--- src/rtl/chain_gap_cost.sv ---
// Chaining gap cost: scores a (dr, dq) anchor gap through a three-stage
// valid/ready pipeline; unchainable pairs flow through flagged as rejected.
module chain_gap_cost #(
  parameter int unsigned MAX_DIST  = 5000,
  parameter int unsigned BW        = 500,
  parameter int unsigned Q_SPAN    = 15,
  parameter int unsigned SPAN_COEF = 64
) (
  input  logic        clk,
  input  logic        rst,
  input  logic        in_valid,
  output logic        in_ready,
  input  logic [31:0] in_dr,
  input  logic [31:0] in_dq,
  output logic        out_valid,
  input  logic        out_ready,
  output logic [31:0] out_score,
  output logic        out_reject
);

  localparam int unsigned W  = 32;
  localparam int unsigned LW = 5;
  localparam logic signed [W-1:0] MAX_DIST_S = W'(MAX_DIST);
  localparam logic signed [W-1:0] Q_SPAN_S   = W'(Q_SPAN);
  localparam logic        [W-1:0] BW_U       = W'(BW);
  localparam logic        [15:0]  COEF       = 16'(SPAN_COEF);
  localparam logic        [W-1:0] REJ_SCORE  = 32'h8000_0000;

  // Stage registers
  logic                s1_v_q, s1_v_d, s2_v_q, s2_v_d, s3_v_q, s3_v_d;
  logic [W-1:0]        s1_dd_q, s1_dd_d;
  logic signed [W-1:0] s1_min_q, s1_min_d;
  logic                s1_rej_q, s1_rej_d;
  logic [LW-1:0]       s2_log_q, s2_log_d;
  logic [W-1:0]        s2_lin_q, s2_lin_d;
  logic signed [W-1:0] s2_sc_q, s2_sc_d;
  logic                s2_rej_q, s2_rej_d;
  logic [W-1:0]        s3_score_q, s3_score_d;
  logic                s3_rej_q, s3_rej_d;

  logic         s1_rdy_c, s2_rdy_c, s3_rdy_c;
  logic [W:0]   diff_c, mag_c;
  logic [W-1:0] dd_c, gap_c;
  logic [LW-1:0] log_c;

  // A stage loads when empty or when its occupant moves on this cycle
  assign s3_rdy_c = !s3_v_q || out_ready;
  assign s2_rdy_c = !s2_v_q || s3_rdy_c;
  assign s1_rdy_c = !s1_v_q || s2_rdy_c;
  assign in_ready = !rst && s1_rdy_c;

  // Sign-extended difference; its magnitude always fits 32 bits, saturate anyway
  assign diff_c = {in_dr[W-1], in_dr} - {in_dq[W-1], in_dq};
  assign mag_c  = diff_c[W] ? (~diff_c + 1'b1) : diff_c;
  assign dd_c   = mag_c[W] ? '1 : mag_c[W-1:0];

  // Leading-one position; stays 0 for dd = 0
  always_comb begin
    log_c = '0;
    for (int i = 0; i < int'(W); i++) begin
      if (s1_dd_q[i]) log_c = LW'(i);
    end
  end

  assign gap_c = s2_lin_q + W'(s2_log_q >> 1);

  always_comb begin
    s1_v_d     = s1_v_q;
    s1_dd_d    = s1_dd_q;
    s1_min_d   = s1_min_q;
    s1_rej_d   = s1_rej_q;
    s2_v_d     = s2_v_q;
    s2_log_d   = s2_log_q;
    s2_lin_d   = s2_lin_q;
    s2_sc_d    = s2_sc_q;
    s2_rej_d   = s2_rej_q;
    s3_v_d     = s3_v_q;
    s3_score_d = s3_score_q;
    s3_rej_d   = s3_rej_q;

    if (s1_rdy_c) begin
      s1_v_d   = in_valid;
      s1_dd_d  = dd_c;
      s1_min_d = ($signed(in_dr) < $signed(in_dq)) ? $signed(in_dr) : $signed(in_dq);
      s1_rej_d = ($signed(in_dq) <= 0) || ($signed(in_dq) > MAX_DIST_S) ||
                 ($signed(in_dr) <= 0) || (dd_c > BW_U);
    end

    if (s2_rdy_c) begin
      s2_v_d   = s1_v_q;
      s2_log_d = log_c;
      s2_lin_d = (W'(s1_dd_q[15:0]) * W'(COEF)) >> 8;
      s2_sc_d  = (s1_min_q < Q_SPAN_S) ? s1_min_q : Q_SPAN_S;
      s2_rej_d = s1_rej_q;
    end

    if (s3_rdy_c) begin
      s3_v_d     = s2_v_q;
      s3_rej_d   = s2_rej_q;
      s3_score_d = s2_rej_q ? REJ_SCORE : ($unsigned(s2_sc_q) - gap_c);
    end
  end

  always_ff @(posedge clk) begin
    if (rst) begin
      s1_v_q     <= 1'b0;
      s1_dd_q    <= '0;
      s1_min_q   <= '0;
      s1_rej_q   <= 1'b0;
      s2_v_q     <= 1'b0;
      s2_log_q   <= '0;
      s2_lin_q   <= '0;
      s2_sc_q    <= '0;
      s2_rej_q   <= 1'b0;
      s3_v_q     <= 1'b0;
      s3_score_q <= '0;
      s3_rej_q   <= 1'b0;
    end else begin
      s1_v_q     <= s1_v_d;
      s1_dd_q    <= s1_dd_d;
      s1_min_q   <= s1_min_d;
      s1_rej_q   <= s1_rej_d;
      s2_v_q     <= s2_v_d;
      s2_log_q   <= s2_log_d;
      s2_lin_q   <= s2_lin_d;
      s2_sc_q    <= s2_sc_d;
      s2_rej_q   <= s2_rej_d;
      s3_v_q     <= s3_v_d;
      s3_score_q <= s3_score_d;
      s3_rej_q   <= s3_rej_d;
    end
  end

  assign out_valid  = s3_v_q;
  assign out_score  = s3_score_q;
  assign out_reject = s3_rej_q;

endmodule

--- config.mk ---
export PLATFORM = asap7
export DESIGN_NAME = chain_gap_cost
export DESIGN_NICKNAME = d
export VERILOG_FILES = /design/src/rtl/chain_gap_cost.sv
export SDC_FILE = /design/constraint.sdc
export NUM_CORES = 1
export LEC_CHECK = 0
export ABC_AREA = 1
export BUFFER_PORTS_ARGS = -buffer_cell BUFx3_ASAP7_75t_R
export CORE_MARGIN = 2.5
export CORE_UTILIZATION = 54
export CORNER = TC
export DETAILED_ROUTE_END_ITERATION = 12
export GPL_ROUTABILITY_DRIVEN = 0
export PLACE_DENSITY = 0.75
export SLEW_MARGIN = 20
export SYNTH_ARGS = -nofsm -noshare
export SYNTH_HDL_FRONTEND = slang
export SYNTH_SLANG_ARGS = --single-unit
--- constraint.sdc ---
# times in ps, capacitances in fF
create_clock -name clk -period 1070 [get_ports clk]
set_input_delay 321 -clock clk [delete_from_list [all_inputs] [get_ports clk]]
set_output_delay 321 -clock clk [all_outputs]
set_load 2 [all_outputs]
# Word-level counts from Yosys, hierarchy flattened

Cells that the tools add are included.

Input bits: 68
Word-level logic and storage cells: 70
Flip-flop bits (word level): 153

Reductions and logical operators: 11
Order comparisons: 6
Bitwise logic cells: 1
Add/subtract/negate cells: 4
Muxes and demuxes: 36

Operators with widths:

| cell                                                            | count |
|---|---|
| 2-to-1 mux 5 bit                                                | 28 |
| 2-to-1 mux 32 bit                                               | 4 |
| less-or-equal comparator 32 x 1 -> 1 bit, second input constant | 2 |
| adder 33 x 1 -> 33 bit, second input constant                   | 1 |
| 2-to-1 mux 33 bit                                               | 1 |
| inverter 33 bit                                                 | 1 |
| subtractor 32 x 32 -> 33 bit                                    | 1 |
| > comparator 32 x 14 -> 1 bit, second input constant            | 1 |
| > comparator 32 x 9 -> 1 bit, second input constant             | 1 |
| less-than comparator 32 bit                                     | 1 |
| less-than comparator 32 x 5 -> 1 bit, second input constant     | 1 |
| subtractor 32 x 15 -> 32 bit                                    | 1 |
| adder 14 x 4 -> 15 bit                                          | 1 |
| logical OR 1 bit                                                | 6 |
| logical NOT 1 bit                                               | 4 |
| 2-to-1 mux 2 bit                                                | 2 |
| logical AND 1 bit                                               | 1 |
| 2-to-1 mux 1 bit                                                | 1 |

# Longest topological paths before layout

Gate-level depths: netlist (run 1).

Depth after elaboration: 31
Gate-level depth with buffers: 31
Depth with buffers taken out: 30

# Worst setup path before layout (run 1)

OpenSTA, ideal clock, no wires.

Path kind: in2reg
Start: input in_dq[1]
End: register s1_rej_q
Required time: 1049.4 ps
Setup slack: 201.4 ps
Stages on the path: 29
Setup time: 20.6 ps
Arrival: 848.1 ps
Cells stage by stage: BUFx12f XOR2x1 NOR2x1 OAI21x1 OAI21x1 AOI21x1 OR2x2 OAI21x1 AND3x1 NOR2x1 FAx1 INVx1 OAI21x1 OAI21x1 AOI21x1 AOI21x1 AOI21x1 NAND2x1 NOR2x1 NAND3x1 NAND2x1 NOR2x1 NAND2x1 NOR2x1 NAND2x1 NOR2x1 NAND3x1 NOR2x1 AOI21x1

Longest elaborated chain between the ends: 7
Elaborated cells on any way between the ends: 11

Ends and longest elaborated chain:

| item                         | line | text |
|---|---|---|
| start: declaration           | 14   | `input logic [31:0] in_dq,` |
| subtractor 32 x 32 -> 33 bit | 53   | `assign diff_c = {in_dr[W-1], in_dr} - {in_dq[W-1], in_dq};` |
| inverter 33 bit              | 54   | `assign mag_c = diff_c[W] ? (~diff_c + 1'b1) : diff_c;` |
| adder 33 x 1 -> 33 bit       | 54   |  |
| 2-to-1 mux 33 bit            | 54   |  |
| 2-to-1 mux 32 bit            | 55   | `assign dd_c = mag_c[W] ? '1 : mag_c[W-1:0];` |
| > comparator 32 x 9 -> 1 bit | 86   | `($signed(in_dr) <= 0) \|\| (dd_c > BW_U);` |
| logical OR 1 bit *           | 86   |  |
| end signal: assignment       | 122  | `s1_rej_q <= s1_rej_d;` |
| end: declaration             | 33   | `logic s1_rej_q, s1_rej_d;` |

Mark *: on every way between the ends. The rest lies on a longest branch, timed or not.
A chain may end at the register's enable or synchronous reset.

# Worst setup path in the final report (run 1)

Start: input in_dr[3]
End: register s1_rej_q

Longest elaborated chain between the ends: 7
Elaborated cells on any way between the ends: 9

Ends and longest elaborated chain:

| item                         | line | text |
|---|---|---|
| start: declaration           | 13   | `input logic [31:0] in_dr,` |
| subtractor 32 x 32 -> 33 bit | 53   |  |
| inverter 33 bit              | 54   |  |
| adder 33 x 1 -> 33 bit       | 54   |  |
| 2-to-1 mux 33 bit            | 54   |  |
| 2-to-1 mux 32 bit            | 55   |  |
| > comparator 32 x 9 -> 1 bit | 86   |  |
| logical OR 1 bit *           | 86   |  |

Marked as above.

==> results by group, run 1 <==
Status
  • Status: completed

Min path
  • HP Start: s1_dd_q[3]$_SDFFE_PP0P_
  • Hold Crit Class: flip-flop to flip-flop
  • Worst Hold Path EP: s2_lin_q[1]$_SDFFE_PP0P_
  • Hold Path Cell Cnt: 1

Critical path
  • Critical path's slowest cell: BUFx3
  • CP Cell Sequence: BUFx3 -> XOR2x2 -> NOR2x1 -> NAND2x1 -> OAI21x1 -> AOI21x1 -> OR2x2 -> OAI21x1 -> AND3x1 -> NOR2x1 -> FAx1 -> INVx2 -> BUFx3 -> AOI21x1 -> NOR2x1 -> NAND2x1 -> NOR2x1 -> NAND2x1 -> NOR2x1 -> NAND2x1 -> NOR2x1 -> NAND3x1 -> NOR2x1 -> AOI21x1
  • R2R setup slack: 479 ps
  • Delay of the slowest critical-path stage: 70 ps
  • R2R Path End: out_score[26]$_SDFFE_PP0P_
  • Critical Path AT: 939 ps
  • CP max FO: 43
  • CP Class: primary input to flip-flop
  • Crit end category: flip-flop
  • Req. time, crit path: 1135 ps
  • R2R depth: 18
  • Startpoint type of the worst setup path: primary input
  • Reg2reg start: s2_log_q[3]$_SDFFE_PP0P_
  • Most used cell, CP: NOR2x1
  • CP delay by family, top: simple AND/OR/NAND/NOR gates
  • Crit path buffers/inverters: 3

Timing
  • Max frequency: 1140 MHz
  • Worst-Margin Slew: 250 ps
  • Pins over their slew limit: 0
  • Worst relative slew slack: 21.9%
  • Final hold viol count: 0
  • Minimum clock period: 874 ps
  • Final TNS setup: 0 ps
  • Final Worst Setup Slack: 196 ps
  • Final Skew: 7.19 ps
  • Unrepaired setup endpoints after global routing: no
  • Fin Hold WS: 50.2 ps
  • Final setup vio count: 0
  • Tcrit/Tclk final: 81.7%

Pwr
  • Max rail drop VDD: 1.44 mV
  • Pwr Density: 3660 mW/mm²
  • Leakage: 154 nW
  • Tot Pwr: 0.695 mW

Clock tree
  • Post-CTS setup buffer count: 0
  • CTS Root Cell: BUFx4
  • CTS tree: done
  • Max H-tree Level: 4
  • Post-CTS Resized: 0
  • CTS hold repair buffers: 0
  • Clock buffer depth: 2
  • CTS Buf Count: 17
  • Worst-path clk slew: 18 ps
  • CTS sink cnt: 150
  • Worst skew pair latency: 87 ps

Final layout
  • Layout Nets: 1666
  • # diodes: 0
  • Layout cell share with drive strength beyond 1: 32.5%
  • Post-route cell area: 190 µm²
  • Most frequent cells in the layout: INVx1 (248), DFFHQNx1 (150), AO21x1 (122)
  • Final std cells w/o fill: 1735
  • Final Util: 60.4%
  • Most common cell after layout, fill and taps aside: INVx1
  • Area Growth Syn to Fin: 8.85%

Synth
  • Synth Register Bits: 150
  • Mapped Cells: 1528
  • Synth warn: 1
  • Synthesized area: 175 µm²
  • Ys flop type: DFFHQNx1
  • Seq/Total Area, Yosys: 25.0%
  • Syn nets: 1602
  • Top cells by area, synth: DFFHQNx1 (25%), AOI21x1 (7.7%), INVx1 (6.3%)
  • Post-synth top area cell: DFFHQNx1
  • Unique masters post-synth: 41
  • Ys async rst share: 0%
  • Synth top area share: 25.0%
  • Post-Syn Area per Cell: 0.114 µm²

Place
  • IO Port Bufs: 102
  • Post-placement cell area: 183 µm²
  • HPWL after DPL: 3250 µm
  • Dpl ws: 115 ps
  • Placed insts: 1703

Global route
  • GRT Total Usage: 8.86%
  • Vias in the first global route: 11700
  • First-pass GRT wire length: 6120 µm
  • Largest net degree at the start of global routing: 80
  • Total grt overflow: 0

Detailed routing
  • Vias post-DR: 12900
  • M3 wire len: 1850 µm
  • M2 Wirelength: 1510 µm
  • Detailed Route Iter0 Violations: 352
  • Number of detailed-route iterations in the first pass: 5
  • Wire per inst: 2.27 µm
  • DRC violations left: 0
  • Post-DRT Antenna Nets: 0
  • Routed vias/inst: 7.44
  • Total Wirelength: 3940 µm
  • DR WL M4: 497 µm

Die
  • Core ar.: 315 µm²
  • Die area: 528 µm²
  • Die width: 23.0 µm
  • # rows: 65
  • Initial Util: 55.5%
  • Die height: 23.0 µm
  • I/O pins: 103

Job
  • Max-capacitance violation count: 0
-- synth_stat cells (32+ instances only) --
library cell  count
NOR2x1          120
OA211x2          81
NAND2x1         120
XNOR2x2          32
AO21x1          122
INVx1           252
AND3x1           32
XOR2x2           68
DFFHQNx1        150
BUFx2            60
AND2x2          114
AOI21x1         115
OAI21x1          60
OA21x2           45
AO221x1          34
-- worst register-to-register path, delay by kind of cell, from the launching register on --
kind	cells	stage delay (ps)
and+or+nand+nor	5	113
DFF	1	64
buffers and inverters	1	11
adders and majority gates	2	122
xor gates and xnor gates	2	80
AOI/OAI and AO/OA	8	182
-- logic make-up after synthesis --
kind of cell,synth area share [%]
AO/OA/AOI/OAI,29.8
buffers and inverters,9.62
XOR/XNOR,9.38
adder cells (fa/ha/maj),0.776
AND/OR/NAND/NOR,25.4
flip-flops,25.0
-- layer usage --
metal	GRT usage [%]	vias to the layer above	share of wire (%)
M1	-	5154	-
M2	20.7	6901	38
M3	17.4	793	47
M4	3.05	64	13
M5	1.75	0	2.2
M6	0	0	0
M7	0	-	0
-- sequential cells by signal, indices dropped and copies added, names as in the netlist, 4 cells and up --
signal / cells
s1_dd_q: 30
s2_log_q: 4
out_score: 32
s1_min_q: 32
s2_lin_q: 14
s2_sc_q: 32
-- cell type report --
cell class	count	area, µm²
Fill cell	1734	124
Timing Repair Buffer	109	9.54
Clock inverter	14	3.48
Clock buffer	18	3.81
Multi-Input combinational cell	1053	114
Sequential cell	150	43.7
Inverter	261	11.6
Tap cell	130	3.79
-- power by group --
part / switching, mW / internal [mW] / total (mW)
clock network: 0.0853 / 0.0869 / 0.172
logic: 0.164 / 0.144 / 0.308
registers: 0.0138 / 0.201 / 0.215
total: 0.263 / 0.432 / 0.695
-- worst max path at each step --
stage,slack [ps],depth (start not counted),start,endpoint
after floorplan,201,29,in_dq[1],s1_rej_q$_SDFFE_PP0P_
after global placement,127,22,in_dq[1],s1_rej_q$_SDFFE_PP0P_
after detailed placement,115,24,in_dr[3],s1_rej_q$_SDFFE_PP0P_
after CTS,201,24,in_dr[3],s1_rej_q$_SDFFE_PP0P_
after global routing,160,25,in_dr[3],s1_rej_q$_SDFFE_PP0P_
final,196,24,in_dr[3],s1_rej_q$_SDFFE_PP0P_
No activity file was read; power rests on OpenSTA's default activity.
==> run 2: changes to the inputs <==
==> constraint.sdc (replaced) <==
# times in ps, capacitances in fF
create_clock -name clk -period 810 [get_ports clk]
set_input_delay 243 -clock clk [delete_from_list [all_inputs] [get_ports clk]]
set_output_delay 243 -clock clk [all_outputs]
set_load 2 [all_outputs]
==> results by group, run 2 (synthesis gave the netlist of run 1 again) <==
Final layout
  • # diodes: 0
  • Sequential cell area: 43.7 µm²
  • Area occupied by multi-input gates: 114 µm²
  • Final Util: 60.8%
  • Most frequent cells in the layout: INVx1 (248), DFFHQNx1 (150), AO21x1 (122)
  • Most common cell after layout, fill and taps aside: INVx1
  • Area Growth Syn to Fin: 9.47%
  • FILL cells: 1695
  • Layout Nets: 1679
  • Layout cell share with drive strength beyond 1: 33.0%

Pwr
  • Int Pwr: 0.589 mW
  • Pwr Density: 4820 mW/mm²
  • Sequential share of power: 30.9%
  • Sw Ratio: 36.1%
  • P_sw: 0.333 mW
  • Comb pwr share: 44.4%
  • Clock power frac: 24.7%
  • Leakage: 157 nW
  • Max rail drop VDD: 1.80 mV
  • Tot Pwr: 0.922 mW

Timing
  • Unrepaired setup endpoints after global routing: no
  • Final setup vio count: 0
  • Pins over their slew limit: 0
  • Final hold viol count: 0
  • Fin Hold WS: 51.3 ps
  • Tcrit/Tclk final: 87.0%
  • Final Skew: 7.78 ps
  • Max frequency: 1420 MHz
  • Final TNS setup: 0 ps
  • Worst relative slew slack: 26.7%
  • Minimum clock period: 705 ps
  • Worst-Margin Slew: 234 ps

Detailed routing
  • M3 wire len: 1770 µm
  • Total Wirelength: 3880 µm
  • Vias post-DR: 12900
  • Post-DRT Antenna Nets: 0
  • DR WL M4: 474 µm
  • Number of detailed-route iterations in the first pass: 4
  • Detailed Route Iter0 Violations: 420
  • Wire per inst: 2.22 µm
  • M2 Wirelength: 1540 µm
  • Routed vias/inst: 7.37
  • DRC violations left: 0

Critical path
  • Critical Path AT: 772 ps
  • Startpoint type of the worst setup path: primary input
  • Req. time, crit path: 877 ps
  • CP Class: primary input to flip-flop
  • CP max FO: 27
  • Crit end category: flip-flop

Status
  • Status: completed

Clock tree
  • Max H-tree Level: 4
  • Worst-path clk slew: 16 ps
  • CTS Root Cell: BUFx4
  • CTS sink cnt: 150
  • Worst skew pair latency: 88 ps
  • CTS tree: done
  • Clock buffer depth: 2
  • Post-CTS Resized: 0
  • Post-CTS setup buffer count: 0
  • CTS hold repair buffers: 0
  • CTS Buf Count: 17

Die
  • I/O pins: 103
  • Initial Util: 55.5%
  • Die area: 528 µm²
  • Core ar.: 315 µm²
  • # rows: 65
  • Die height: 23.0 µm
  • Die width: 23.0 µm

Global route
  • First-pass GRT wire length: 6000 µm
  • Largest net degree at the start of global routing: 77
  • Vias in the first global route: 11400
  • Total grt overflow: 0
  • GRT Total Usage: 8.74%

Place
  • IO Port Bufs: 102
  • HPWL after DPL: 3230 µm

Job
  • Max-capacitance violation count: 0

Min path
  • Hold Crit Class: flip-flop to flip-flop
-- run 2: cell types whose count changed in the layout (fill, tap and decap cells not counted), moves of 3 or more --
cell,previous run,this run
BUFx3,109,117
CKINVDCx10,3,0
BUFx6f,0,3
CKINVDCx5p33,0,3
INVx6,0,3
INVx8,3,0
-- run 2: worst paths after layout --
kind,start,depth (start not counted),endpoint,slack [ps]
min reg2reg,s1_rej_q$_SDFFE_PP0P_,1,s2_rej_q$_SDFFE_PP0P_,51
min,s1_rej_q$_SDFFE_PP0P_,1,s2_rej_q$_SDFFE_PP0P_,51
max reg2reg,s2_lin_q[2]$_SDFFE_PP0P_,18,out_score[26]$_SDFFE_PP0P_,215
max,in_dr[13],28,s1_rej_q$_SDFFE_PP0P_,105
-- run 2: power by group through the flow --
stage | sequential, mW | clock [mW] | combinational [mW]
4_1_cts | 0.285 | 0.229 | 0.410
3_5_place_dp | 0.292 | 0 | 0.410
2_1_floorplan | 0.290 | 0 | 0.344
6_report | 0.285 | 0.228 | 0.410
3_3_place_gp | 0.292 | 0 | 0.406
5_1_grt | 0.286 | 0.236 | 0.430
-- run 2: per-stage QoR --
step / cells / worst slack [ps] / cell area [µm²]
after floorplan: 1528 / 19.4 / 175
after global placement: 1714 / 23.9 / 184
after detailed placement: 1714 / 17.4 / 184
after CTS: 1746 / 108 / 191
after global routing: 1748 / 86.2 / 191
final: 1748 / 105 / 191
-- run 2: final cells by class --
cell class / count / area share, %
multi-input combinational: 1053 / 59.7
sequential: 150 / 22.9
inverter: 261 / 6.09
timing repair buffer: 122 / 5.89
clock buffer: 21 / 2.43
tap: 130 / 1.98
clock inverter: 11 / 1.05
-- run 2: routing by layer --
| metal | track usage (%) | part of all wire (%) | vias to the layer above |
|---|---|---|---|
| M2 | 20.8 | 40 | 6828 |
| M1 | - | - | 5182 |
| M7 | 0 | 0 | - |
| M6 | 0 | 0 | 0 |
| M5 | 1.97 | 2.5 | 0 |
| M3 | 16.5 | 46 | 769 |
| M4 | 3.10 | 12 | 97 |
-- run 2: worst max-delay path: stages --
cell     delay (ps)
BUFx3            17
XNOR2x2          35
INVx1            12
NOR2x1           21
NAND2x1          19
OR3x1            30
OR2x2            29
OAI21x1          17
AND3x1           28
NOR2x1           14
FAx1             37
BUFx6f           42
AOI21x1          16
NAND2x1          18
AOI21x1          16
AOI21x1          16
NAND2x1          11
NOR2x1           13
NAND3x1          11
NAND2x1          14
NOR2x1           12
NAND2x1          15
NOR2x1           12
NAND2x1          13
NOR2x1           14
NAND3x1          16
NOR2x1           14
AOI21x1          12
==> run 3: changes to the inputs <==
--- a/config.mk
+++ b/config.mk
@@ -8,11 +8,10 @@
 export ABC_AREA = 1
 export BUFFER_PORTS_ARGS = -buffer_cell BUFx3_ASAP7_75t_R
 export CORE_MARGIN = 2.5
-export CORE_UTILIZATION = 54
+export CORE_UTILIZATION = 45
 export CORNER = TC
 export DETAILED_ROUTE_END_ITERATION = 12
 export GPL_ROUTABILITY_DRIVEN = 0
-export PLACE_DENSITY = 0.75
 export SLEW_MARGIN = 20
 export SYNTH_ARGS = -nofsm -noshare
 export SYNTH_HDL_FRONTEND = slang
==> results by group, run 3 (synthesis gave the netlist of run 1 again) <==
Critical path
  • Reg2reg start: s2_lin_q[2]$_SDFFE_PP0P_
  • Most used cell, CP: NOR2x1
  • Critical Path AT: 774 ps
  • Worst setup path startpoint: in_dr[13]
  • CP max FO: 4
  • CP Class: primary input to flip-flop
  • Crit end category: flip-flop
  • Critical path's slowest cell: FAx1
  • Crit path buffers/inverters: 3
  • CP delay by family, top: simple AND/OR/NAND/NOR gates
  • Delay of the slowest critical-path stage: 41 ps
  • Req. time, crit path: 876 ps
  • Startpoint type of the worst setup path: primary input

Final layout
  • Most frequent cells in the layout: INVx1 (248), DFFHQNx1 (150), BUFx3 (123)
  • FILL cells: 2098
  • # diodes: 0
  • Most common cell after layout, fill and taps aside: INVx1
  • Final std cells w/o fill: 1767
  • Layout Nets: 1684
  • Area Growth Syn to Fin: 10.0%
  • Layout cell share with drive strength beyond 1: 33.2%

Die
  • Die width: 24.7 µm
  • Die area: 610 µm²
  • Die height: 24.7 µm
  • # rows: 72
  • Core ar.: 382 µm²
  • I/O pins: 103
  • Initial Util: 45.7%

Timing
  • Final TNS setup: 0 ps
  • Minimum clock period: 708 ps
  • Worst-Margin Slew: 203 ps
  • Pins over their slew limit: 0
  • Tcrit/Tclk final: 87.5%
  • Final Skew: 9.93 ps
  • Unrepaired setup endpoints after global routing: no
  • Final Worst Setup Slack: 102 ps
  • Worst relative slew slack: 36.6%
  • Final hold viol count: 0
  • Final setup vio count: 0
  • Max frequency: 1410 MHz

Detailed routing
  • Vias post-DR: 12700
  • DRC violations left: 0
  • Total Wirelength: 4200 µm
  • Wire per inst: 2.38 µm
  • Routed vias/inst: 7.19
  • Post-DRT Antenna Nets: 0
  • Number of detailed-route iterations in the first pass: 4
  • Detailed Route Iter0 Violations: 375

Clock tree
  • Worst skew pair latency: 90 ps
  • CTS Buf Count: 17
  • CTS tree: done
  • CTS sink cnt: 150
  • Clock buffer depth: 2
  • CTS Root Cell: BUFx4
  • Max H-tree Level: 4
  • CTS hold repair buffers: 0
  • Post-CTS Resized: 0
  • Worst-path clk slew: 17 ps
  • Post-CTS setup buffer count: 0

Pwr
  • Max rail drop VDD: 2.06 mV
  • Pwr Density: 4870 mW/mm²
  • Leakage: 157 nW

Job
  • Max-capacitance violation count: 0

Global route
  • First-pass GRT wire length: 6410 µm
  • Vias in the first global route: 11500
  • Largest net degree at the start of global routing: 85
  • GRT Total Usage: 8.17%
  • Total grt overflow: 0

Min path
  • HP Start: s1_rej_q$_SDFFE_PP0P_
  • Hold Crit Class: flip-flop to flip-flop

Place
  • Dpl ws: 13.8 ps
  • HPWL after DPL: 3480 µm
  • Placed insts: 1735
  • IO Port Bufs: 102

Status
  • Status: completed
## run 3: cell count changes in the layout (fill, tap and decap cells not counted)
cell          previous run  this run
BUFx10                  18        16
INVx6                    3         1
INVx8                    0         2
BUFx12f                  1         0
BUFx6f                   3         4
CKINVDCx6p67             1         4
CKINVDCx5p33             3         1
BUFx24                   2         3
BUFx3                  117       123
BUFx16f                  1         0
## run 3: layout make-up
class / instances / area (µm²) / share of cell area [%]
sequential: 150 / 43.7 / 22.8
tap: 144 / 4.20 / 2.18
multi-input combinational: 1053 / 114 / 59.4
clock buffer: 20 / 4.68 / 2.43
clock inverter: 12 / 2.48 / 1.29
inverter: 261 / 11.6 / 6.06
timing repair buffer: 127 / 11.3 / 5.90
## run 3: worst paths after layout
kind,to,slack [ps],cells past startpoint
max,s1_rej_q$_SDFFE_PP0P_,102,29
min,s2_rej_q$_SDFFE_PP0P_,51,1
max reg2reg,out_score[26]$_SDFFE_PP0P_,219,18
min reg2reg,s2_rej_q$_SDFFE_PP0P_,51,1
## run 3: report_power, final
group | switching [mW] | total [mW] | internal [mW]
clock network | 0.105 | 0.239 | 0.134
logic | 0.218 | 0.412 | 0.194
registers | 0.0179 | 0.284 | 0.266
## run 3: per-layer routing
layer / share of wire, % / wire [µm] / vias to the layer above / global-route usage, %
M1: - / - / 5190 / -
M5: 2.6 / 111 / 0 / 1.85
M2: 42 / 1760 / 6901 / 19.1
M6: 0 / 0 / 0 / 0
M4: 9.3 / 392 / 70 / 3.01
M7: 0 / 0 / - / 0
M3: 46 / 1940 / 548 / 15.7
## run 3: per-stage QoR
| stage | cell area (µm²) | hold slack, ps | power, mW | util, % |
|---|---|---|---|---|
| 2_1_floorplan | 175 | 50.5 | 0.633 | - |
| 3_3_place_gp | 185 | 54.7 | 0.705 | 48.4 |
| 3_5_place_dp | 185 | 55.1 | 0.707 | 48.4 |
| 4_1_cts | 192 | 51.2 | 0.941 | 50.3 |
| 5_1_grt | 192 | 53.7 | 0.968 | 50.3 |
| 6_report | 192 | 51.3 | 0.935 | 50.3 |
